Note: the PDK is modified. The flow below ran on ASAP7 with modified .lib files, in which the cells' delays, pin capacitances and power were randomly rescaled. The results are therefore not those of the original ASAP7. The other PDK files (.lef, .gds, wire RC) are unchanged.

$ cat src/rtl/i8080_write_rx_pkg.sv
// Shared types and constants for the i8080 write receiver (MCU bus to RGB565 FIFO).
package i8080_pkg;

  localparam int WORD_W = 16;

  localparam logic [7:0] CMD_RAMWR_DEF  = 8'h2C;
  localparam logic [7:0] CMD_RAMWRC_DEF = 8'h3C;

  typedef enum logic [1:0] {
    IDLE  = 2'd0,
    PARAM = 2'd1,
    MEMWR = 2'd2
  } state_e;

endpackage

$ cat src/rtl/i8080_write_rx_if.sv
// i8080 (8080-II, 8-bit) write-side bus pins; the MCU is the master.
interface i8080_write_rx_if;
  logic       I80_nCS;
  logic       I80_nWR;
  logic       I80_DC;
  logic [7:0] I80_D;

  modport master (output I80_nCS, output I80_nWR, output I80_DC, output I80_D);
  modport slave  (input  I80_nCS, input  I80_nWR, input  I80_DC, input  I80_D);
endinterface

$ cat src/rtl/i8080_write_rx_sync_edge.sv
// Multi-flop synchroniser for a bus of WIDTH bits with rising-edge detect on bit 0.
module i8080_sync_edge #(
  parameter int               STAGES  = 2,
  parameter int               WIDTH   = 1,
  parameter logic [WIDTH-1:0] RST_VAL = '0
) (
  input  logic             clk,
  input  logic             rst_n,
  input  logic [WIDTH-1:0] din,
  output logic [WIDTH-1:0] sync_o,
  output logic             rise_o
);

  logic [STAGES-1:0][WIDTH-1:0] chain_q, chain_d;
  logic                         prev_q, prev_d;

  always_comb begin
    chain_d = {chain_q[STAGES-2:0], din};
    prev_d  = chain_q[STAGES-1][0];
  end

  always_ff @(posedge clk or negedge rst_n) begin
    if (!rst_n) begin
      chain_q <= {STAGES{RST_VAL}};
      prev_q  <= RST_VAL[0];
    end else begin
      chain_q <= chain_d;
      prev_q  <= prev_d;
    end
  end

  assign sync_o = chain_q[STAGES-1];
  assign rise_o = chain_q[STAGES-1][0] & ~prev_q;

endmodule

$ cat src/rtl/i8080_write_rx.sv
// i8080 write receiver: decodes commands/parameters and packs RAMWR byte pairs into RGB565 words.
// Build option I80_BYTE_SWAP_EN: first byte of each pair becomes the low byte.
module i8080_write_rx
  import i8080_pkg::*;
#(
  parameter int         SYNC_STAGES = 2,
  parameter logic [7:0] CMD_RAMWR   = CMD_RAMWR_DEF,
  parameter logic [7:0] CMD_RAMWRC  = CMD_RAMWRC_DEF
) (
  input  logic                CLK,
  input  logic                nRST,
  i8080_write_rx_if.slave     bus,
  input  logic                FIFO_FULL,
  output logic                FIFO_WE,
  output logic [WORD_W-1:0]   FIFO_DI,
  output logic                FRAME_START,
  output logic                CMD_VALID,
  output logic [7:0]          CMD_CODE,
  output logic                PARAM_VALID,
  output logic [7:0]          PARAM_DATA,
  output logic                OVERFLOW,
  output state_e              DBG_STATE
);

  // nWR, DC and D share one chain so the byte is always aligned with its strobe.
  logic [9:0] dwr_sync;
  logic       nwr_rise;
  logic [0:0] ncs_sync;
  logic       ncs_rise;

  i8080_sync_edge #(.STAGES(SYNC_STAGES), .WIDTH(10), .RST_VAL(10'h001)) u_sync_dwr (
    .clk    (CLK),
    .rst_n  (nRST),
    .din    ({bus.I80_D, bus.I80_DC, bus.I80_nWR}),
    .sync_o (dwr_sync),
    .rise_o (nwr_rise)
  );

  i8080_sync_edge #(.STAGES(SYNC_STAGES), .WIDTH(1), .RST_VAL(1'b1)) u_sync_ncs (
    .clk    (CLK),
    .rst_n  (nRST),
    .din    (bus.I80_nCS),
    .sync_o (ncs_sync),
    .rise_o (ncs_rise)
  );

  // Capture stage: one registered write event with its byte and DC.
  logic       wr_evt_q, wr_evt_d;
  logic       ncs_rise_q, ncs_rise_d;
  logic       dc_q, dc_d;
  logic [7:0] byte_q, byte_d;

  // Decode state and registered outputs.
  state_e            state_q, state_d;
  logic              phase_q, phase_d;
  logic [7:0]        first_q, first_d;
  logic              fifo_we_q, fifo_we_d;
  logic [WORD_W-1:0] fifo_di_q, fifo_di_d;
  logic              frame_start_q, frame_start_d;
  logic              cmd_valid_q, cmd_valid_d;
  logic [7:0]        cmd_code_q, cmd_code_d;
  logic              param_valid_q, param_valid_d;
  logic [7:0]        param_data_q, param_data_d;
  logic              overflow_q, overflow_d;

  always_comb begin
    wr_evt_d   = nwr_rise & dwr_sync[0] & ~ncs_sync[0];
    ncs_rise_d = ncs_rise;
    dc_d       = dwr_sync[1];
    byte_d     = dwr_sync[9:2];
  end

  always_comb begin
    state_d       = state_q;
    phase_d       = phase_q;
    first_d       = first_q;
    fifo_we_d     = 1'b0;
    fifo_di_d     = fifo_di_q;
    frame_start_d = 1'b0;
    cmd_valid_d   = 1'b0;
    cmd_code_d    = cmd_code_q;
    param_valid_d = 1'b0;
    param_data_d  = param_data_q;
    overflow_d    = overflow_q;

    // An nCS release drops any odd byte but keeps the state for the next session.
    if (ncs_rise_q) phase_d = 1'b0;

    if (wr_evt_q) begin
      if (!dc_q) begin
        cmd_valid_d = 1'b1;
        cmd_code_d  = byte_q;
        phase_d     = 1'b0;
        if (byte_q == CMD_RAMWR) begin
          state_d       = MEMWR;
          frame_start_d = 1'b1;
          overflow_d    = 1'b0;
        end else if (byte_q == CMD_RAMWRC) begin
          state_d = MEMWR;
        end else begin
          state_d = PARAM;
        end
      end else if (state_q != MEMWR) begin
        param_valid_d = 1'b1;
        param_data_d  = byte_q;
      end else if (!phase_q) begin
        first_d = byte_q;
        phase_d = 1'b1;
      end else begin
`ifdef I80_BYTE_SWAP_EN
        fifo_di_d = {byte_q, first_q};
`else
        fifo_di_d = {first_q, byte_q};
`endif
        if (FIFO_FULL) overflow_d = 1'b1;
        else           fifo_we_d  = 1'b1;
        phase_d = 1'b0;
      end
    end
  end

  always_ff @(posedge CLK or negedge nRST) begin
    if (!nRST) begin
      wr_evt_q      <= 1'b0;
      ncs_rise_q    <= 1'b0;
      dc_q          <= 1'b0;
      byte_q        <= '0;
      state_q       <= IDLE;
      phase_q       <= 1'b0;
      first_q       <= '0;
      fifo_we_q     <= 1'b0;
      fifo_di_q     <= '0;
      frame_start_q <= 1'b0;
      cmd_valid_q   <= 1'b0;
      cmd_code_q    <= '0;
      param_valid_q <= 1'b0;
      param_data_q  <= '0;
      overflow_q    <= 1'b0;
    end else begin
      wr_evt_q      <= wr_evt_d;
      ncs_rise_q    <= ncs_rise_d;
      dc_q          <= dc_d;
      byte_q        <= byte_d;
      state_q       <= state_d;
      phase_q       <= phase_d;
      first_q       <= first_d;
      fifo_we_q     <= fifo_we_d;
      fifo_di_q     <= fifo_di_d;
      frame_start_q <= frame_start_d;
      cmd_valid_q   <= cmd_valid_d;
      cmd_code_q    <= cmd_code_d;
      param_valid_q <= param_valid_d;
      param_data_q  <= param_data_d;
      overflow_q    <= overflow_d;
    end
  end

  assign FIFO_WE     = fifo_we_q;
  assign FIFO_DI     = fifo_di_q;
  assign FRAME_START = frame_start_q;
  assign CMD_VALID   = cmd_valid_q;
  assign CMD_CODE    = cmd_code_q;
  assign PARAM_VALID = param_valid_q;
  assign PARAM_DATA  = param_data_q;
  assign OVERFLOW    = overflow_q;
  assign DBG_STATE   = state_q;

endmodule

$ cat src/flat_wrapper.sv
// flat-port wrapper written by rule: the top's interface ports become plain ports
module i8080_write_rx_flat import i8080_pkg::*;
#(
  parameter int         SYNC_STAGES = 2,
  parameter logic [7:0] CMD_RAMWR   = CMD_RAMWR_DEF,
  parameter logic [7:0] CMD_RAMWRC  = CMD_RAMWRC_DEF
)
  (CLK, nRST, FIFO_FULL, FIFO_WE, FIFO_DI, FRAME_START, CMD_VALID, CMD_CODE, PARAM_VALID, PARAM_DATA, OVERFLOW, DBG_STATE, bus_I80_nCS, bus_I80_nWR, bus_I80_DC, bus_I80_D);
  i8080_write_rx_if bus_i ();
  input  logic CLK;
  input  logic nRST;
  input  logic FIFO_FULL;
  output logic FIFO_WE;
  output logic [WORD_W-1:0] FIFO_DI;
  output logic FRAME_START;
  output logic CMD_VALID;
  output logic [7:0] CMD_CODE;
  output logic PARAM_VALID;
  output logic [7:0] PARAM_DATA;
  output logic OVERFLOW;
  output state_e DBG_STATE;
  input wire logic [$bits(bus_i.I80_nCS)-1:0] bus_I80_nCS;
  input wire logic [$bits(bus_i.I80_nWR)-1:0] bus_I80_nWR;
  input wire logic [$bits(bus_i.I80_DC)-1:0] bus_I80_DC;
  input wire logic [$bits(bus_i.I80_D)-1:0] bus_I80_D;
  assign bus_i.I80_nCS = bus_I80_nCS;
  assign bus_i.I80_nWR = bus_I80_nWR;
  assign bus_i.I80_DC = bus_I80_DC;
  assign bus_i.I80_D = bus_I80_D;
  i8080_write_rx #(.SYNC_STAGES(SYNC_STAGES), .CMD_RAMWR(CMD_RAMWR), .CMD_RAMWRC(CMD_RAMWRC)) u_core (.CLK(CLK), .nRST(nRST), .bus(bus_i), .FIFO_FULL(FIFO_FULL), .FIFO_WE(FIFO_WE), .FIFO_DI(FIFO_DI), .FRAME_START(FRAME_START), .CMD_VALID(CMD_VALID), .CMD_CODE(CMD_CODE), .PARAM_VALID(PARAM_VALID), .PARAM_DATA(PARAM_DATA), .OVERFLOW(OVERFLOW), .DBG_STATE(DBG_STATE));
endmodule
$ cat config.mk
export PLATFORM = asap7
export DESIGN_NAME = i8080_write_rx_flat
export DESIGN_NICKNAME = d
export VERILOG_FILES = /design/src/rtl/i8080_write_rx_pkg.sv /design/src/rtl/i8080_write_rx_if.sv /design/src/rtl/i8080_write_rx_sync_edge.sv /design/src/rtl/i8080_write_rx.sv /design/src/flat_wrapper.sv
export SDC_FILE = /design/constraint.sdc
export NUM_CORES = 1
export LEC_CHECK = 0
export ABC_AREA = 1
export BC_NLDM_LIB_FILES = /design/modified/asap7sc7p5t_AO_RVT_FF_nldm_211120.lib /design/modified/asap7sc7p5t_INVBUF_RVT_FF_nldm_220122.lib /design/modified/asap7sc7p5t_OA_RVT_FF_nldm_211120.lib /design/modified/asap7sc7p5t_SIMPLE_RVT_FF_nldm_211120.lib /design/modified/asap7sc7p5t_SEQ_RVT_FF_nldm_220123.lib
export BUFFER_PORTS_ARGS = -buffer_cell BUFx4_ASAP7_75t_R
export CORE_UTILIZATION = 30
export CORNER = BC
export CTS_CLUSTER_SIZE = 30
export DETAILED_ROUTE_END_ITERATION = 10
export GPL_TIMING_DRIVEN = 0
export HOLD_SLACK_MARGIN = 5.0
export PLACE_DENSITY = 0.5
export SLEW_MARGIN = 10
export SYNTH_ARGS = -nofsm -noshare
export SYNTH_HDL_FRONTEND = slang
export SYNTH_SLANG_ARGS = --single-unit
$ cat constraint.sdc
# times in ps, capacitances in fF
create_clock -name CLK -period 298 [get_ports CLK]
set_input_delay 59.6 -clock CLK [delete_from_list [all_inputs] [get_ports CLK]]
set_output_delay 59.6 -clock CLK [all_outputs]
set_load 1 [all_outputs]
$ cat asap7_excerpts/config.mk
# Excerpt of asap7/config.mk
# The design's config.mk overrides what is set with ?=.
export DONT_USE_CELLS          = *x1p*_ASAP7* *xp*_ASAP7*
export DONT_USE_CELLS          += SDF* ICG*
export IO_PLACER_H             ?= M4
export IO_PLACER_V             ?= M5
export PLACE_DENSITY ?= 0.60
export MIN_ROUTING_LAYER       ?= M2
export MIN_CLK_ROUTING_LAYER   ?= M4
export MAX_ROUTING_LAYER       ?= M7
$ cat asap7_excerpts/tech.lef
# Excerpt of asap7/lef/asap7_tech_1x_201209.lef
LAYER M1
  TYPE ROUTING ;
  DIRECTION VERTICAL ;
  PITCH 0.036 ;
  WIDTH 0.018 ;
END M1
LAYER M2
  TYPE ROUTING ;
  DIRECTION HORIZONTAL ;
  WIDTH 0.018 ;
  PITCH 0.045 0.036 ;
END M2
LAYER M3
  TYPE ROUTING ;
  DIRECTION VERTICAL ;
  PITCH 0.036 ;
  WIDTH 0.018 ;
END M3
LAYER M4
  TYPE ROUTING ;
  DIRECTION HORIZONTAL ;
  PITCH 0.048 ;
  WIDTH 0.024 ;
END M4
LAYER M5
  TYPE ROUTING ;
  DIRECTION VERTICAL ;
  PITCH 0.048 ;
  WIDTH 0.024 ;
END M5
LAYER M6
  TYPE ROUTING ;
  DIRECTION HORIZONTAL ;
  PITCH 0.064 ;
  WIDTH 0.032 ;
END M6
LAYER M7
  TYPE ROUTING ;
  DIRECTION VERTICAL ;
  PITCH 0.064 ;
  WIDTH 0.032 ;
  TYPE ROUTING ;
  DIRECTION VERTICAL ;
END M7
# Excerpt of asap7/lef/asap7sc7p5t_28_R_1x_220121a.lef
SITE asap7sc7p5t
  CLASS CORE ;
  SIZE 0.054 BY 0.270 ;
END asap7sc7p5t
$ cat asap7_excerpts/setRC.tcl
# Excerpt of asap7/setRC.tcl
# Resistance in kohm and capacitance in fF, per um of wire. Final timing uses extracted values instead.
set_layer_rc -layer M2 -resistance 4.62311E-02 -capacitance 1.84542E-01
set_layer_rc -layer M3 -resistance 3.63251E-02 -capacitance 1.53955E-01
set_layer_rc -layer M4 -resistance 2.03083E-02 -capacitance 1.89434E-01
set_layer_rc -layer M5 -resistance 1.93005E-02 -capacitance 1.71593E-01
set_layer_rc -layer M6 -resistance 1.18619E-02 -capacitance 1.76146E-01
set_layer_rc -layer M7 -resistance 1.25311E-02 -capacitance 1.47030E-01
set_wire_rc -signal -resistance 3.23151E-02 -capacitance 1.73323E-01
set_wire_rc -clock -resistance 5.13971E-02 -capacitance 1.44549E-01
$ cat asap7_excerpts/modified/cells.lib
/* modified .lib (not the original values) */
/* Excerpt of the modified library that the flow read. It holds, for a selection of cell families,
   the type with the most total area after synthesis of run 1. Some cells of the worst setup path
   after layout of run 1 are included. Some of that path's arcs have their delay table, with only
   the index points near the path's slews and loads. Further tables are examples, with their first
   few index points only. Units and nominal conditions, the same in each file, are given once.
   Everything else is left out. */
/* /design/modified/asap7sc7p5t_AO_RVT_FF_nldm_211120.lib (modified) */
library (asap7sc7p5t_AO_RVT_FF_nldm_211120) {
  delay_model : table_lookup;
  capacitive_load_unit (1,ff);
  leakage_power_unit : "1pW";
  time_unit : "1ps";
  voltage_unit : "1V";
  nom_voltage : 0.77;
  lu_table_template (delay_template_7x7_x1) {
    variable_1 : input_net_transition;
    variable_2 : total_output_net_capacitance;
  }
  power_lut_template (power_template_7x7_x1) {
    variable_1 : input_transition_time;
    variable_2 : total_output_net_capacitance;
  }
  cell (AOI21x1_ASAP7_75t_R) {
    area : 0.11664;
    leakage_power () {
      value : 105.03;
    }
    pin (Y) {
      direction : output;
      function : "(!A1 * !B) + (!A2 * !B)";
      max_capacitance : 23.04;
      timing () {
        related_pin : "A1";
        timing_sense : negative_unate;
        timing_type : combinational;
        cell_rise (delay_template_7x7_x1) {
          index_1 ("5, 10");
          index_2 ("0.36, 0.72");
          values ( \
            "4.71483, 5.53345", \
            "5.4576, 6.36765" \
          );
        }
      }
      internal_power () {
        related_pin : "B";
        when : "(!A1 * !A2)";
        rise_power (power_template_7x7_x1) {
          index_1 ("5, 10, 20");
          index_2 ("0.36, 0.72, 1.44");
          values ( \
            "0.204624, 0.207637, 0.210768", \
            "0.20118, 0.202852, 0.2058", \
            "0.203855, 0.204453, 0.205526" \
          );
        }
      }
    }
    pin (A1) {
      direction : input;
      capacitance : 0.867853;
      rise_capacitance : 0.856296;
      fall_capacitance : 0.867853;
    }
    pin (A2) {
      direction : input;
      capacitance : 0.762839;
      rise_capacitance : 0.762188;
      fall_capacitance : 0.762839;
    }
    pin (B) {
      direction : input;
      capacitance : 0.869134;
      rise_capacitance : 0.869134;
      fall_capacitance : 0.867391;
    }
  }
}
/* /design/modified/asap7sc7p5t_INVBUF_RVT_FF_nldm_220122.lib (modified) */
library (asap7sc7p5t_INVBUF_RVT_FF_nldm_211120) {
  lu_table_template (delay_template_7x7_x1) {
    variable_1 : input_net_transition;
    variable_2 : total_output_net_capacitance;
  }
  power_lut_template (power_template_7x7_x1) {
    variable_1 : input_transition_time;
    variable_2 : total_output_net_capacitance;
  }
  cell (BUFx4_ASAP7_75t_R) {
    area : 0.10206;
    pin (Y) {
      direction : output;
      function : "A";
      max_capacitance : 184.32;
      timing () {
        related_pin : "A";
        timing_sense : positive_unate;
        timing_type : combinational;
        cell_rise (delay_template_7x7_x1) {
          index_1 ("5, 10, 20");
          index_2 ("2.88, 5.76");
          values ( \
            "22.0684, 25.3492", \
            "23.9763, 27.3356", \
            "27.8096, 31.063" \
          );
        }
      }
    }
    pin (A) {
      direction : input;
      capacitance : 0.483032;
      rise_capacitance : 0.483032;
      fall_capacitance : 0.482636;
    }
  }
  cell (BUFx6f_ASAP7_75t_R) {
    area : 0.1458;
    leakage_power () {
      value : 448.8;
    }
    pin (Y) {
      direction : output;
      function : "A";
      max_capacitance : 184.32;
    }
    pin (A) {
      direction : input;
      capacitance : 1.10652;
      rise_capacitance : 1.10652;
      fall_capacitance : 1.10358;
    }
  }
  cell (INVx1_ASAP7_75t_R) {
    area : 0.04374;
    leakage_power () {
      value : 47.9458;
    }
    pin (Y) {
      direction : output;
      function : "!A";
      max_capacitance : 46.08;
      internal_power () {
        related_pin : "A";
        rise_power (power_template_7x7_x1) {
          index_1 ("5, 10");
          index_2 ("0.72, 1.44");
          values ( \
            "0.143625, 0.14792", \
            "0.138286, 0.140871" \
          );
        }
      }
    }
    pin (A) {
      direction : input;
      capacitance : 0.594833;
      rise_capacitance : 0.5948;
      fall_capacitance : 0.594833;
    }
  }
  cell (INVx3_ASAP7_75t_R) {
    area : 0.0729;
    pin (Y) {
      direction : output;
      function : "!A";
      max_capacitance : 92.16;
      timing () {
        related_pin : "A";
        timing_sense : negative_unate;
        timing_type : combinational;
        cell_rise (delay_template_7x7_x1) {
          index_1 ("10, 20, 40, 80");
          index_2 ("1.44, 2.88");
          values ( \
            "5.74478, 7.53367", \
            "7.51167, 9.84955", \
            "9.95504, 13.1674", \
            "13.4435, 17.6805" \
          );
        }
      }
    }
    pin (A) {
      direction : input;
      capacitance : 1.70472;
      rise_capacitance : 1.70404;
      fall_capacitance : 1.70472;
    }
  }
}
/* /design/modified/asap7sc7p5t_OA_RVT_FF_nldm_211120.lib (modified) */
library (asap7sc7p5t_OA_RVT_FF_nldm_211120) {
  lu_table_template (delay_template_7x7_x1) {
    variable_1 : input_net_transition;
    variable_2 : total_output_net_capacitance;
  }
  cell (OAI21x1_ASAP7_75t_R) {
    area : 0.11664;
    leakage_power () {
      value : 86.9959;
    }
    pin (Y) {
      direction : output;
      function : "(!A1 * !A2) + (!B)";
      max_capacitance : 46.08;
      timing () {
        related_pin : "A1";
        timing_sense : negative_unate;
        timing_type : combinational;
        cell_rise (delay_template_7x7_x1) {
          index_1 ("5, 10");
          index_2 ("0.72, 1.44, 2.88");
          values ( \
            "8.46275, 10.5894, 14.7042", \
            "10.1338, 12.2271, 16.3544" \
          );
        }
      }
    }
    pin (A1) {
      direction : input;
      capacitance : 0.9418;
      rise_capacitance : 0.9418;
      fall_capacitance : 0.930939;
    }
    pin (A2) {
      direction : input;
      capacitance : 0.819979;
      rise_capacitance : 0.818984;
      fall_capacitance : 0.819979;
    }
    pin (B) {
      direction : input;
      capacitance : 1.04796;
      rise_capacitance : 1.04749;
      fall_capacitance : 1.04796;
    }
  }
}
/* /design/modified/asap7sc7p5t_SIMPLE_RVT_FF_nldm_211120.lib (modified) */
library (asap7sc7p5t_SIMPLE_RVT_FF_nldm_250407) {
  lu_table_template (delay_template_7x7) {
    variable_1 : input_net_transition;
    variable_2 : total_output_net_capacitance;
  }
  cell (AND2x2_ASAP7_75t_R) {
    area : 0.08748;
    cell_leakage_power : 162.673;
    leakage_power () {
      value : 162.673;
    }
    pin (Y) {
      direction : output;
      function : "(A * B)";
      max_capacitance : 92.16;
      timing () {
        related_pin : "A";
        timing_sense : positive_unate;
        timing_type : combinational;
        cell_rise (delay_template_7x7) {
          index_1 ("5, 10");
          index_2 ("1.44, 2.88");
          values ( \
            "15.0996, 17.6851", \
            "16.1074, 18.6905" \
          );
        }
      }
    }
    pin (A) {
      direction : input;
      capacitance : 0.458077;
      rise_capacitance : 0.458077;
      fall_capacitance : 0.448931;
    }
    pin (B) {
      direction : input;
      capacitance : 0.467379;
      rise_capacitance : 0.466673;
      fall_capacitance : 0.467379;
    }
  }
  cell (NAND2x1_ASAP7_75t_R) {
    area : 0.08748;
    cell_leakage_power : 111.725;
    leakage_power () {
      value : 111.725;
    }
    pin (Y) {
      direction : output;
      function : "(!A) + (!B)";
      max_capacitance : 46.08;
      timing () {
        related_pin : "A";
        timing_sense : negative_unate;
        timing_type : combinational;
        cell_rise (delay_template_7x7) {
          index_1 ("5, 10");
          index_2 ("0.72, 1.44");
          values ( \
            "7.91004, 9.95234", \
            "9.58186, 11.6364" \
          );
        }
      }
    }
    pin (A) {
      direction : input;
      capacitance : 0.755286;
      rise_capacitance : 0.755286;
      fall_capacitance : 0.731717;
    }
    pin (B) {
      direction : input;
      capacitance : 0.756385;
      rise_capacitance : 0.755258;
      fall_capacitance : 0.756385;
    }
  }
  cell (NOR2x1_ASAP7_75t_R) {
    area : 0.08748;
    cell_leakage_power : 63.7633;
    leakage_power () {
      value : 63.7633;
    }
    pin (Y) {
      direction : output;
      function : "(!A * !B)";
      max_capacitance : 46.08;
      timing () {
        related_pin : "A";
        timing_sense : negative_unate;
        timing_type : combinational;
        cell_rise (delay_template_7x7) {
          index_1 ("5, 10");
          index_2 ("0.72, 1.44");
          values ( \
            "8.03138, 10.2675", \
            "9.47399, 11.7814" \
          );
        }
      }
    }
    pin (A) {
      direction : input;
      capacitance : 0.708136;
      rise_capacitance : 0.684288;
      fall_capacitance : 0.708136;
    }
    pin (B) {
      direction : input;
      capacitance : 0.717724;
      rise_capacitance : 0.717724;
      fall_capacitance : 0.71645;
    }
  }
  cell (OR3x1_ASAP7_75t_R) {
    area : 0.08748;
    cell_leakage_power : 114.307;
    leakage_power () {
      value : 114.307;
    }
    pin (Y) {
      direction : output;
      function : "(A) + (B) + (C)";
      max_capacitance : 46.08;
      timing () {
        related_pin : "A";
        timing_sense : positive_unate;
        timing_type : combinational;
        cell_rise (delay_template_7x7) {
          index_1 ("5, 10, 20");
          index_2 ("0.72, 1.44, 2.88");
          values ( \
            "7.08973, 8.56693, 11.3357", \
            "8.08846, 9.56753, 12.3416", \
            "9.45266, 10.953, 13.7651" \
          );
        }
      }
    }
    pin (A) {
      direction : input;
      capacitance : 0.490271;
      rise_capacitance : 0.490271;
      fall_capacitance : 0.48935;
    }
    pin (B) {
      direction : input;
      capacitance : 0.45989;
      rise_capacitance : 0.451095;
      fall_capacitance : 0.45989;
    }
    pin (C) {
      direction : input;
      capacitance : 0.484701;
      rise_capacitance : 0.474872;
      fall_capacitance : 0.484701;
    }
  }
  cell (TIEHIx1_ASAP7_75t_R) {
    area : 0.04374;
    cell_leakage_power : 1.63456;
    leakage_power () {
      value : 1.63456;
    }
    pin (H) {
      direction : output;
      function : "1";
    }
  }
}
/* /design/modified/asap7sc7p5t_SEQ_RVT_FF_nldm_220123.lib (modified) */
library (asap7sc7p5t_SEQ_RVT_FF_nldm_220123) {
  lu_table_template (delay_template_7x7) {
    variable_1 : input_net_transition;
    variable_2 : total_output_net_capacitance;
  }
  power_lut_template (passive_power_template_7x1) {
    variable_1 : input_transition_time;
  }
  cell (DFFASRHQNx1_ASAP7_75t_R) {
    area : 0.37908;
    leakage_power () {
      value : 381.342;
    }
    pin (QN) {
      direction : output;
      function : "IQN";
      max_capacitance : 46.08;
      timing () {
        related_pin : "CLK";
        timing_sense : non_unate;
        timing_type : rising_edge;
        cell_fall (delay_template_7x7) {
          index_1 ("20, 40");
          index_2 ("2.88, 5.76");
          values ( \
            "42.4123, 50.4059", \
            "45.8465, 53.8466" \
          );
        }
      }
    }
    pin (CLK) {
      direction : input;
      capacitance : 0.442774;
      rise_capacitance : 0.442774;
      fall_capacitance : 0.442603;
      internal_power () {
        when : "(!D * !RESETN * !SETN * !QN)";
        rise_power (passive_power_template_7x1) {
          index_1 ("5, 10");
          values ( \
            "0.357915, 0.352736" \
          );
        }
      }
    }
    pin (D) {
      direction : input;
      capacitance : 0.548618;
      rise_capacitance : 0.548618;
      fall_capacitance : 0.54605;
    }
    pin (RESETN) {
      direction : input;
      capacitance : 0.70656;
      rise_capacitance : 0.70656;
      fall_capacitance : 0.704267;
    }
    pin (SETN) {
      direction : input;
      capacitance : 1.02472;
      rise_capacitance : 1.02266;
      fall_capacitance : 1.02472;
    }
    ff (IQN,IQNN) {
      clear : "!SETN";
      clocked_on : "CLK";
      next_state : "!D";
      preset : "!RESETN";
    }
  }
}
# results with the modified .lib
# After elaboration in Yosys (flattened, before gate mapping)
# Index checks and enable logic that the tools add are counted.
[word_totals]
reg_bits = 83
out_inout_bits = 39
[op_classes]
n_eq_ne = 6
muxes = 25
n_bitwise = 10
reduce_logical = 6
[ops]
columns = ["op", "count"]
rows = [
  ["1-bit 2-to-1 mux", 23],
  ["8-bit by 6-bit equality test with 1-bit output (second input constant)", 2],
  ["2-bit != test (second input constant)", 4],
  ["4-bit AND reduction", 2],
  ["1-bit NOT", 6],
  ["5-bit AND reduction", 1],
  ["1-bit AND", 4],
  ["2-bit 2-to-1 mux", 2],
  ["3-bit AND reduction", 1],
  ["2-bit AND reduction", 1],
  ["2-bit nonzero test", 1],
]

# Logic depth before layout (Yosys ltp)
# Gate-level depths: netlist of run 1.
[logic_depth]
ltp_word = 5
depth_mapped = 6
depth_no_buf = 6

# Modules after synthesis
# Synthesis of run 1 repeated with hierarchy kept, for this count alone.
[unflattened]
hier_cells = 283
hier_area_um2 = 48.216
[modules_own_cells]
columns = ["module", "n_inst", "cells_per_inst", "area_each_um2"]
rows = [
  ["i8080_write_rx", 1, 231, 37.369],
  ["i8080_sync_edge at u_core.u_sync_dwr", 1, 44, 9.375],
  ["i8080_sync_edge at u_core.u_sync_ncs", 1, 8, 1.473],
]

# Least setup slack after synthesis of run 1
# OpenSTA, ideal clock, no wires.
[synth_path]
path_kind = "register -> register"
from = "reg u_core.wr_evt_q"
to = "reg u_core.param_data_q[0], in the netlist u_core.PARAM_DATA[0]"
setup_ps = 12.3
arrival_time_ps = 127.0
required_ps = 285.7
setup_slack_ps = 158.7
stages_incl_launch_ff = 6
n_path_buf = 2
synth_period_minus_slack_ps = 139.3
path_cell_list = "DFFASRHQNx1 > NOR2x1 > BUFx3 > AND2x2 > BUFx6f > AOI21x1"
[synth_via]
elab_chain_cells = 1
[synth_lines]
columns = ["element", "line", "source"]
rows = [
  ["start, declared", "i8080_write_rx.sv:48", "logic wr_evt_q, wr_evt_d;"],
  ["start signal, assigned", "i8080_write_rx.sv:140", "wr_evt_q <= wr_evt_d;"],
  ["3-bit AND reduction (no line)", "-", ""],
  ["end signal, assigned", "i8080_write_rx.sv:153", "param_data_q <= param_data_d;"],
  ["end, declared", "i8080_write_rx.sv:63", "logic [7:0] param_data_q, param_data_d;"],
]
# No other way between the ends.
# A chain may end at the register's enable or synchronous reset.

# Final worst setup path of run 1
[layout_path]
from = "reg u_core.state_q[1], in the netlist u_core.DBG_STATE[1]"
to = "out DBG_STATE[1]"
[layout_rtl]
columns = ["element", "line", "source"]
rows = [
  ["start, declared", "i8080_write_rx.sv:54", "state_e state_q, state_d;"],
  ["start signal, assigned", "i8080_write_rx.sv:144", "state_q <= state_d;"],
  ["end, declared", "flat_wrapper.sv:21", "output state_e DBG_STATE;"],
]
# No word-level cell between the ends.

# Cells and area after synthesis of run 1, for the excerpt's cell types
[synth_cells_by_type]
columns = ["cell_type", "count", "area_um2"]
rows = [
  ["DFFASRHQNx1", 83, 31.464],
  ["AOI21x1", 69, 8.048],
  ["INVx1", 79, 3.455],
  ["NOR2x1", 11, 0.962],
  ["NAND2x1", 7, 0.612],
  ["BUFx6f", 3, 0.437],
  ["AND2x2", 3, 0.262],
  ["OAI21x1", 2, 0.233],
  ["INVx3", 2, 0.146],
  ["OR3x1", 1, 0.087],
  ["TIEHIx1", 1, 0.044],
  ["types not in the excerpt (9)", 22, 2.377],
  ["all cells", 283, 48.129],
]

# Cell delays on the worst setup path of the routed design of run 1
# With extracted wires. A load is pins plus wire; the timer also models wire resistance, so a delay can differ from the table's value at that load.
[layout_path_start]
path_kind = "register -> output"
launch_clk_at_ps = 56.8
[layout_arcs]
columns = ["cell_type", "arc", "edges", "wire_delay_in_ps", "input_slew_ps", "load_fF", "cell_delay_ps"]
rows = [
  ["DFFASRHQNx1", "CLK->QN", "rise->fall", 0.0, 20.5, 3.99, 45.5],
  ["INVx3", "A->Y", "fall->rise", 0.2, 27.9, 1.47, 8.5],
  ["BUFx4", "A->Y", "rise->rise", 0.1, 9.8, 1.18, 21.9],
]
[layout_capture]
arrival_time_ps = 133.1
required_ps = 238.4
setup_slack_ps = 105.3

# results with the modified .lib
==> results.toml, run 1 <==
[outcome]
status = "complete, no violations"

[clocking]
cts-root-buf = "BUFx4"
cts_tree = "built"
clk_latency_ps = 57
ctsHoldBuffers = 0
htree_levels = 3
clk_pin_slew_ps = 21
numCtsBuffers = 9
ctsLongestPathBuffers = 2
ctsResizeCount = 0
postCtsSetupRepairBufs = 0
numClockSinks = 83

[grt]
grt_pass1_wl_um = 1342
grt_overflow = 0
globalRouteTotalUtil_pct = 5.126
grt_max_degree = 84
grt_pass1_vias = 2713

[logic_synthesis]
netlist_top_cells_area = "DFFASRHQNx1, AOI21x1, INVx1"
avgSynthCellArea_um2 = 0.1701
netlist_area_um2 = 48.13
yosys_register_bits = 83
synth_area_leader_cell = "DFFASRHQNx1"
syn_inst = 283
synth_top_area_share_pct = 65.37
yosysSeqAreaShare_pct = 65.37
yosys_warnings = 1
synth_cell_types = 20

[timing]
min_period_ps = 192.7
fin_tns_setup_ps = 0
tightestPinTransition_ps = 163.2
fmax_mhz = 5190
rsz0062_at_grt = "no"
fin_worst_skew_ps = 3.111
maxSlewViolCount = 0
slew_headroom_pct = 49.00
timing.hold.ws_ps = 9.990
setup_viol = 0
fin_crit_sh_pct = 64.65
hold_violations = 0

[floorplanning]
die_x_um = 14.67
core_um2 = 156.9
dieArea_um2 = 215.1
dieHeight_um = 14.67
start_util_pct = 30.67
ios = 53
rows = 46

[final_layout]
final_area_um2 = 61.29
final_core_util_pct = 39.06
fillers = 801
areaGrowthSynthToFinish_pct = 27.35
diodes = 0
layout_common_cells = "DFFASRHQNx1, TIEHIx1, INVx1"
fin_cells = 525
layout.nets = 442
post_route_cells_drive_above_1_share_pct = 19.63

[pwr]
peakVddDrop_mv = 2.661
p_leak_nw = 43.85
power_density_nw_per_um2 = 10950

[drt]
wl_m2_um = 322
drt_iter0_markers = 87
ant_nets = 0
firstDrtPassIters = 2
wirelength_um = 820
wl_m3_um = 392
via_per_inst = 5.200
drc = 0
wire_per_inst_um = 1.562
dr_wl_m4_um = 73
num_vias = 2730

[setup_path]
critPathKind = "flip-flop to output pin"
cp.required_ps = 238
crit_chain = "INVx3 > BUFx4"
crit_path_end_kind = "output pin"
arrival_ps = 133
worstSetupStartpointType = "flip-flop"
path_max_fanout = 3
crit_slowest_cell = "DFFASRHQNx1"
slowest_delay_ps = 45

[placement]
dp_hpwl_um = 584.3
dp.cells = 509
io_buffers = 52
place_congestion = 0.5138
placed_area_um2 = 59.71

[worst_hold_path]
hold_path_class = "input port to flip-flop"

[job]
max-cap-violations = 0
## per-layer routing
layer  up-vias  share of wire (%)  track usage (%)
M7           -                  0                0
M6           0                  0                0
M5           0                3.9            2.095
M4          34                8.9            2.531
M3         104                 48            9.815
M2        1538                 39            10.87
M1        1054                  -                -
## Yosys cell counts
| cell | count |
|---|---|
| TIEHIx1 | 1 |
| DFFASRHQNx1 | 83 |
| AOI21x1 | 69 |
| OR3x1 | 1 |
| INVx2 | 1 |
| AND2x2 | 3 |
| BUFx3 | 2 |
| INVx1 | 79 |
| INVx3 | 2 |
| NOR3x1 | 2 |
| OAI21x1 | 2 |
| AND3x1 | 3 |
| BUFx6f | 3 |
| NOR2x1 | 11 |
| AO21x1 | 7 |
| BUFx2 | 2 |
| AND4x1 | 1 |
| NOR2x2 | 3 |
| BUFx12f | 1 |
| NAND2x1 | 7 |
## worst max-delay path: cells and delay by family (launching register included)
kind | cells | cell delay [ps]
buffers and inverters | 2 | 30
flip-flops | 1 | 45
## registers in the layout, summed over array words and instances, names as in the netlist, 2 cells and up
register                   cells
u_core.CMD_CODE                8
u_core.u_sync_dwr.chain_d     10
u_core.u_sync_dwr.sync_o      10
u_core.first_q                 8
u_core.FIFO_DI                16
u_core.byte_q                  8
u_core.PARAM_DATA              8
u_core.DBG_STATE               2
## kinds of logic after synthesis
kind of cell | after synthesis | synth area share, %
other | 1 | 0.09088
flip-flops | 83 | 65.37
buffers and inverters | 90 | 9.724
AO/OA/AOI/OAI | 78 | 18.48
AND/OR/NAND/NOR | 31 | 6.331
## per-stage QoR
step	worst slack (ps)	power, mW
after floorplan	158.7	0.4155
after global placement	135.6	0.4623
after detailed placement	135.9	0.4632
after CTS	102.4	0.6806
after global routing	99.15	0.7003
final	105.3	0.6709
## final timing paths
check	start	endpoint	slack (ps)	depth (start not counted)
min in group asynchronous	nRST	u_core.u_sync_dwr.chain_d[17]	45	1
max	u_core.DBG_STATE[1]	DBG_STATE[1]	105	2
max reg2reg	u_core.dc_q	u_core.FIFO_DI[7]	143	5
max in group asynchronous	nRST	u_core.u_sync_ncs.prev_q	196	1
min reg2reg	u_core.u_sync_dwr.sync_o[5]	u_core.byte_q[3]	24	1
min	bus_I80_D[4]	u_core.u_sync_dwr.chain_d[16]	10	1
## layout make-up
cell class / instances / area (um2) / share of cell area, %
Multi-Input combinational cell: 109 / 11.94 / 19.48
Tie cell: 83 / 3.630 / 5.923
Timing Repair Buffer: 52 / 5.307 / 8.658
Inverter: 82 / 3.660 / 5.971
Buffer: 8 / 1.021 / 1.665
Sequential cell: 83 / 31.46 / 51.33
Clock inverter: 3 / 0.2479 / 0.4044
Tap cell: 92 / 2.683 / 4.377
Clock buffer: 13 / 1.341 / 2.188
## power by group
part,switching (mW),internal (mW)
logic,0.0484,0.0398
registers,0.0127,0.351
clock network,0.129,0.0908
Power figures use the tool's default switching activity.
==> inputs of run 2 (changes only) <==
clock period = 200 ps   (was 298 ps; I/O delays follow)
# results with the modified .lib
==> run 2 against run 1 <==
Effect of this change:
- critical path depth unchanged
- clock skew down 0.053 ps
- first-iteration DRC count down 15%
- clock power up 49%
- combinational power up 57%
- register-to-register slack worse by 98 ps
- sequential cell count unchanged
- non-clock buffer count up 22
- die area unchanged
- critical endpoint unchanged
- largest power group unchanged
==> results.toml, run 2 (synthesized netlist as in run 1, its figures left out) <==
[pwr]
power_density_nw_per_um2 = 16000
clockPowerShare_pct = 32.4
peakVddDrop_mv = 3.883
p_leak_nw = 45.50
p_switching_mw = 0.2836
pwr-share-comb_pct = 13.8
switching_share_pct = 28.17
p_int_mw = 0.7229
pwr-share-seq_pct = 53.8

[setup_path]
crit_path_end_kind = "output pin"
crit_slowest_cell = "DFFASRHQNx1"
crit_start = "u_core.DBG_STATE[1]"
path_delay_family = "flip-flops"
cp.required_ps = 160
path_max_fanout = 3
arrival_ps = 133
worstSetupStartpointType = "flip-flop"
critPathKind = "flip-flop to output pin"
r2r-start = "u_core.dc_q"
critPathBufInv = 2
crit_chain = "INVx3 > BUFx4"
slowest_delay_ps = 46

[final_layout]
areaGrowthSynthToFinish_pct = 30.69
fin_cells = 547
largest_reg_flops = 16
layout.nets = 464
post_route_cells_drive_above_1_share_pct = 23.52
diodes = 0
layout_common_cells = "DFFASRHQNx1, TIEHIx1, INVx1"

[clocking]
cts_tree = "built"
ctsLongestPathBuffers = 2
postCtsSetupRepairBufs = 0
cts-root-buf = "BUFx4"
clk_latency_ps = 57
clk_pin_slew_ps = 20
htree_levels = 3
numCtsBuffers = 9
ctsResizeCount = 0
numClockSinks = 83

[timing]
fin_worst_skew_ps = 3.059
maxSlewViolCount = 0
rsz0062_at_grt = "no"
fmax_mhz = 5781
slew_headroom_pct = 42.18
hold_violations = 0
fin_crit_sh_pct = 86.49
setup_viol = 0
min_period_ps = 173.0
tightestPinTransition_ps = 185.0
timing.final.ws_setup_ps = 27.02
fin_tns_setup_ps = 0

[placement]
dp.cells = 509
place_congestion = 0.5138
io_buffers = 52
pre_cts_slack_ps = 48.10
dp_hpwl_um = 584.3

[drt]
num_vias = 2840
drt_iter0_markers = 74
wirelength_um = 824
drc = 0
ant_nets = 0
wire_per_inst_um = 1.506
via_per_inst = 5.192
firstDrtPassIters = 2

[floorplanning]
core_um2 = 156.9
start_util_pct = 30.67
dieHeight_um = 14.67
die_x_um = 14.67
rows = 46
dieArea_um2 = 215.1
ios = 53

[grt]
grt_overflow = 0
globalRouteTotalUtil_pct = 5.169
use_m4_pct = 2.531
grt_max_degree = 84
grtUsagem3_pct = 10.03
grt_pass1_vias = 2809
grt_pass1_wl_um = 1357
m2_usage_pct = 10.90
top_usage_layer = "M2"

[job]
max-cap-violations = 0

[outcome]
status = "complete, no violations"

[worst_hold_path]
hold_start = "FIFO_FULL"
hold_path_class = "input port to flip-flop"
==> run 2: stage by stage <==
stage | instance area, um2 | hold slack (ps) | total power, mW | util (%)
6_report | 62.90 | 8.605 | 1.007 | 40.08
3_3_place_gp | 59.71 | 25.98 | 0.6889 | 38.04
5_1_grt | 62.90 | 5.580 | 1.052 | 40.08
2_1_floorplan | 51.72 | 18.59 | 0.6190 | -
4_1_cts | 62.90 | 7.087 | 1.022 | 40.08
3_5_place_dp | 59.71 | 26.12 | 0.6901 | 38.04
==> run 2: worst min-delay path, cell delays in order <==
cell and delay [ps]:
BUFx4 18, INVx1 7, AND4x1 12
==> run 2: power groups by stage <==
stage                     registers (mW)  clock network (mW)  logic, mW
final                              0.541               0.326      0.139
after global routing               0.543               0.357      0.151
after CTS                          0.542               0.338      0.142
after detailed placement           0.557                   0      0.134
after global placement             0.556                   0      0.132
after floorplan                    0.552                   0     0.0670
==> run 2: path summary, 6_finish.rpt <==
kind                                                      end  slack [ps]  cells after the start
worst max-delay path                             DBG_STATE[1]          27                      2
worst min-delay path                           u_core.FIFO_WE           9                      3
worst max register to register              u_core.FIFO_DI[7]          44                      5
worst min register to register               u_core.byte_q[5]          24                      1
max in group asynchronous            u_core.u_sync_ncs.sync_o         109                      1
min in group asynchronous       u_core.u_sync_dwr.chain_d[17]          17                      1
==> run 2: layout make-up <==
| class | instances | area [um2] |
|---|---|---|
| flip-flops and latches | 83 | 31.46 |
| plain buffers | 8 | 1.021 |
| well taps | 92 | 2.683 |
| multi-input cells | 109 | 11.94 |
| clock buffers | 13 | 1.341 |
| repair buffers | 74 | 6.911 |
| tie cells | 83 | 3.630 |
| fillers | 818 | 94.04 |
| clock inverters | 3 | 0.2479 |
| inverters | 82 | 3.660 |
==> run 2: metal layers <==
layer	routed length [um]	part of all wire, %	vias up
M4	75	9.1	35
M5	28	3.4	0
M6	0	0	0
M7	0	0	-
M1	-	-	1098
M3	399	48	110
M2	320	39	1597
==> run 2: timing repair <==
action,CTS,global route
hold buffers,22,0
endpoints found under the setup margin,0,0
endpoints found under the hold margin,11,0
==> inputs of run 3 (changes only) <==
SYNTH_HIERARCHICAL = 1   (was default)
SYNTH_MINIMUM_KEEP_SIZE = 0   (was default)
# results with the modified .lib
==> run 3 against run 2 <==
Effect of this change:
- global-route usage shrank 0.10 points
- cell count is 0.37% lower
- synthesized cell count unchanged
- non-clock buffer count grew 1
- die area is 0.15% higher
- hold slack gained 0.21 ps
- setup slack worse by 4.2 ps
- sequential power barely moved
- register-to-register slack better by 13 ps
- design area increased by 0.19%
- sequential share of layout area down 0.093 points
- via count decreased by 0.21%
==> results.toml, run 3 <==
[outcome]
status = "complete, no violations"

[drt]
firstDrtPassIters = 4
dr_wl_m4_um = 58
wl_m3_um = 389
ant_nets = 0
drc = 0
drt_iter0_markers = 50
routed.top_layer = "M5"
wl_m2_um = 324
wirelength_um = 804
num_vias = 2834
via_per_inst = 5.200
wire_per_inst_um = 1.475

[floorplanning]
start_util_pct = 30.72
die_x_um = 14.68
ios = 53
dieArea_um2 = 215.4
core_um2 = 156.9
rows = 46
dieHeight_um = 14.68

[final_layout]
diodes = 0
largest_reg_flops = 16
fin_cells = 545
fillers = 829
seq_area_um2 = 31.46
layout_common_cells = "DFFASRHQNx1, TIEHIx1, BUFx4"
post_route_cells_drive_above_1_share_pct = 29.80
areaGrowthSynthToFinish_pct = 30.69
multi_input_area_um2 = 11.49
layout.nets = 462

[setup_path]
path_max_fanout = 3
crit_path_end_kind = "output pin"
critPathKind = "flip-flop to output pin"
worstSetupStartpointType = "flip-flop"
path_delay_family = "flip-flops"
crit_slowest_cell = "DFFASRHQNx1"
slowest_delay_ps = 46
cp.required_ps = 160
critPathBufInv = 2
crit_chain = "INVx3 > BUFx4"
arrival_ps = 137

[timing]
rsz0062_at_grt = "no"
fin_crit_sh_pct = 88.61
tightestPinTransition_ps = 196.5
fin_tns_setup_ps = 0
min_period_ps = 177.2
hold_violations = 0
slew_headroom_pct = 38.60
fmax_mhz = 5643
setup_viol = 0
maxSlewViolCount = 0
fin_worst_skew_ps = 3.008

[logic_synthesis]
netlist_area_um2 = 48.22
synth_top_area_share_pct = 65.26
ys.flop_type = "DFFASRHQNx1"
ys_top_cells_by_count = "DFFASRHQNx1, INVx1, AOI21x1"
syn_inst = 283
synth_most_common_cell = "DFFASRHQNx1"
async_flop_share_pct = 100.0
yosysSeqAreaShare_pct = 65.26
netlist_top_cells_area = "DFFASRHQNx1, AOI21x1, INVx1"
yosys_register_bits = 83
yosys_warnings = 35
avgSynthCellArea_um2 = 0.1704
synth_cell_types = 23
synth_area_leader_cell = "DFFASRHQNx1"

[grt]
grt_pass1_vias = 2692
globalRouteTotalUtil_pct = 5.064
grt_pass1_wl_um = 1323
grt_overflow = 0
grt_max_degree = 84

[placement]
io_buffers = 52
dp.cells = 507
dp_hpwl_um = 553.6
place_congestion = 0.5248

[clocking]
numClockSinks = 83
numCtsBuffers = 9
ctsLongestPathBuffers = 2
cts-root-buf = "BUFx4"
cts_tree = "built"
clk_latency_ps = 58
htree_levels = 3
clk_pin_slew_ps = 22

[pwr]
peakVddDrop_mv = 3.554
power_mw = 0.9949
pwr-share-seq_pct = 54.4
p_switching_mw = 0.2915
pwr-share-comb_pct = 13.5
power_density_nw_per_um2 = 15790
p_int_mw = 0.7033
clockPowerShare_pct = 32.0
switching_share_pct = 29.30
p_leak_nw = 46.81

[job]
max-cap-violations = 0

[worst_hold_path]
hold_path_class = "input port to flip-flop"
[run 3: changes by cell type in the layout (fill, tap and decap cells not counted), moves of 2 or more]
cell,delta
INVx1,-26
INVx2,+24
AOI21x1,-18
AO21x1,+10
NOR2x1,+8
INVx4,+3
NAND2x1,-3
AND2x2,-2
AND3x1,+2
BUFx4f,-2
NAND2x2,+2
NOR3x1,-2
OAI21x1,-2
[run 3: through the flow]
stage | util, % | hold slack [ps] | area (um2) | worst slack, ps
6_report | 40.15 | 8.815 | 63.01 | 22.79
3_3_place_gp | 38.04 | 26.31 | 59.71 | 53.09
4_1_cts | 40.15 | 6.828 | 63.01 | 20.13
5_1_grt | 40.15 | 5.868 | 63.01 | 15.82
2_1_floorplan | - | 18.59 | 51.72 | 70.76
3_5_place_dp | 38.04 | 26.82 | 59.71 | 59.61
[run 3: worst min-delay path, stage by stage]
cell,delay [ps]
BUFx4,18
INVx1,7
NAND2x1,8
INVx1,5
[run 3: repair_timing]
| action | 4_1_cts | 5_1_grt |
|---|---|---|
| hold endpoints to repair | 11 | 0 |
| resized for setup | 0 | 0 |
| setup buffers | 0 | 0 |
| hold buffers | 22 | 0 |
[run 3: worst paths after layout]
kind                                                  start  slack (ps)  cells past startpoint                  endpoint
worst max-delay path                    u_core/DBG_STATE[1]          23                      2              DBG_STATE[1]
worst min-delay path                              FIFO_FULL           9                      4            u_core/FIFO_WE
worst max register to register                  u_core/dc_q          57                      5        u_core/FIFO_DI[13]
worst min register to register  u_core/u_sync_dwr/sync_o[7]          25                      1          u_core/byte_q[5]
max in group asynchronous                              nRST         107                      1  u_core/u_sync_ncs/prev_q
min in group asynchronous                              nRST          13                      1        u_core/FIFO_DI[12]
[run 3: power groups by stage]
stage	Clock, mW	Sequential (mW)	Combinational [mW]
4_1_cts	0.330	0.542	0.137
6_report	0.319	0.542	0.135
5_1_grt	0.351	0.544	0.145
3_3_place_gp	0	0.557	0.128
2_1_floorplan	0	0.553	0.0590
3_5_place_dp	0	0.557	0.128
[run 3: final cells by class]
class	instances	share of cell area [%]
tap	92	4.257
clock buffer	10	1.643
inverter	80	6.317
buffer	9	1.828
clock inverter	6	1.064
sequential	83	49.93
timing repair buffer	74	10.97
tie	83	5.761
multi-input combinational	108	18.23
[run 3: logic make-up after synthesis]
group	Yosys count	synth area share [%]
other cells	3	0.2721
flops	83	65.26
simple gates	39	8.104
compound gates	69	15.72
buf+inv	89	10.64
[run 3: layer usage]
layer / vias up / track usage, %
M2: 1606 / 10.69
M4: 36 / 2.308
M7: - / 0
M1: 1085 / -
M3: 107 / 9.567
M6: 0 / 0
M5: 0 / 2.444
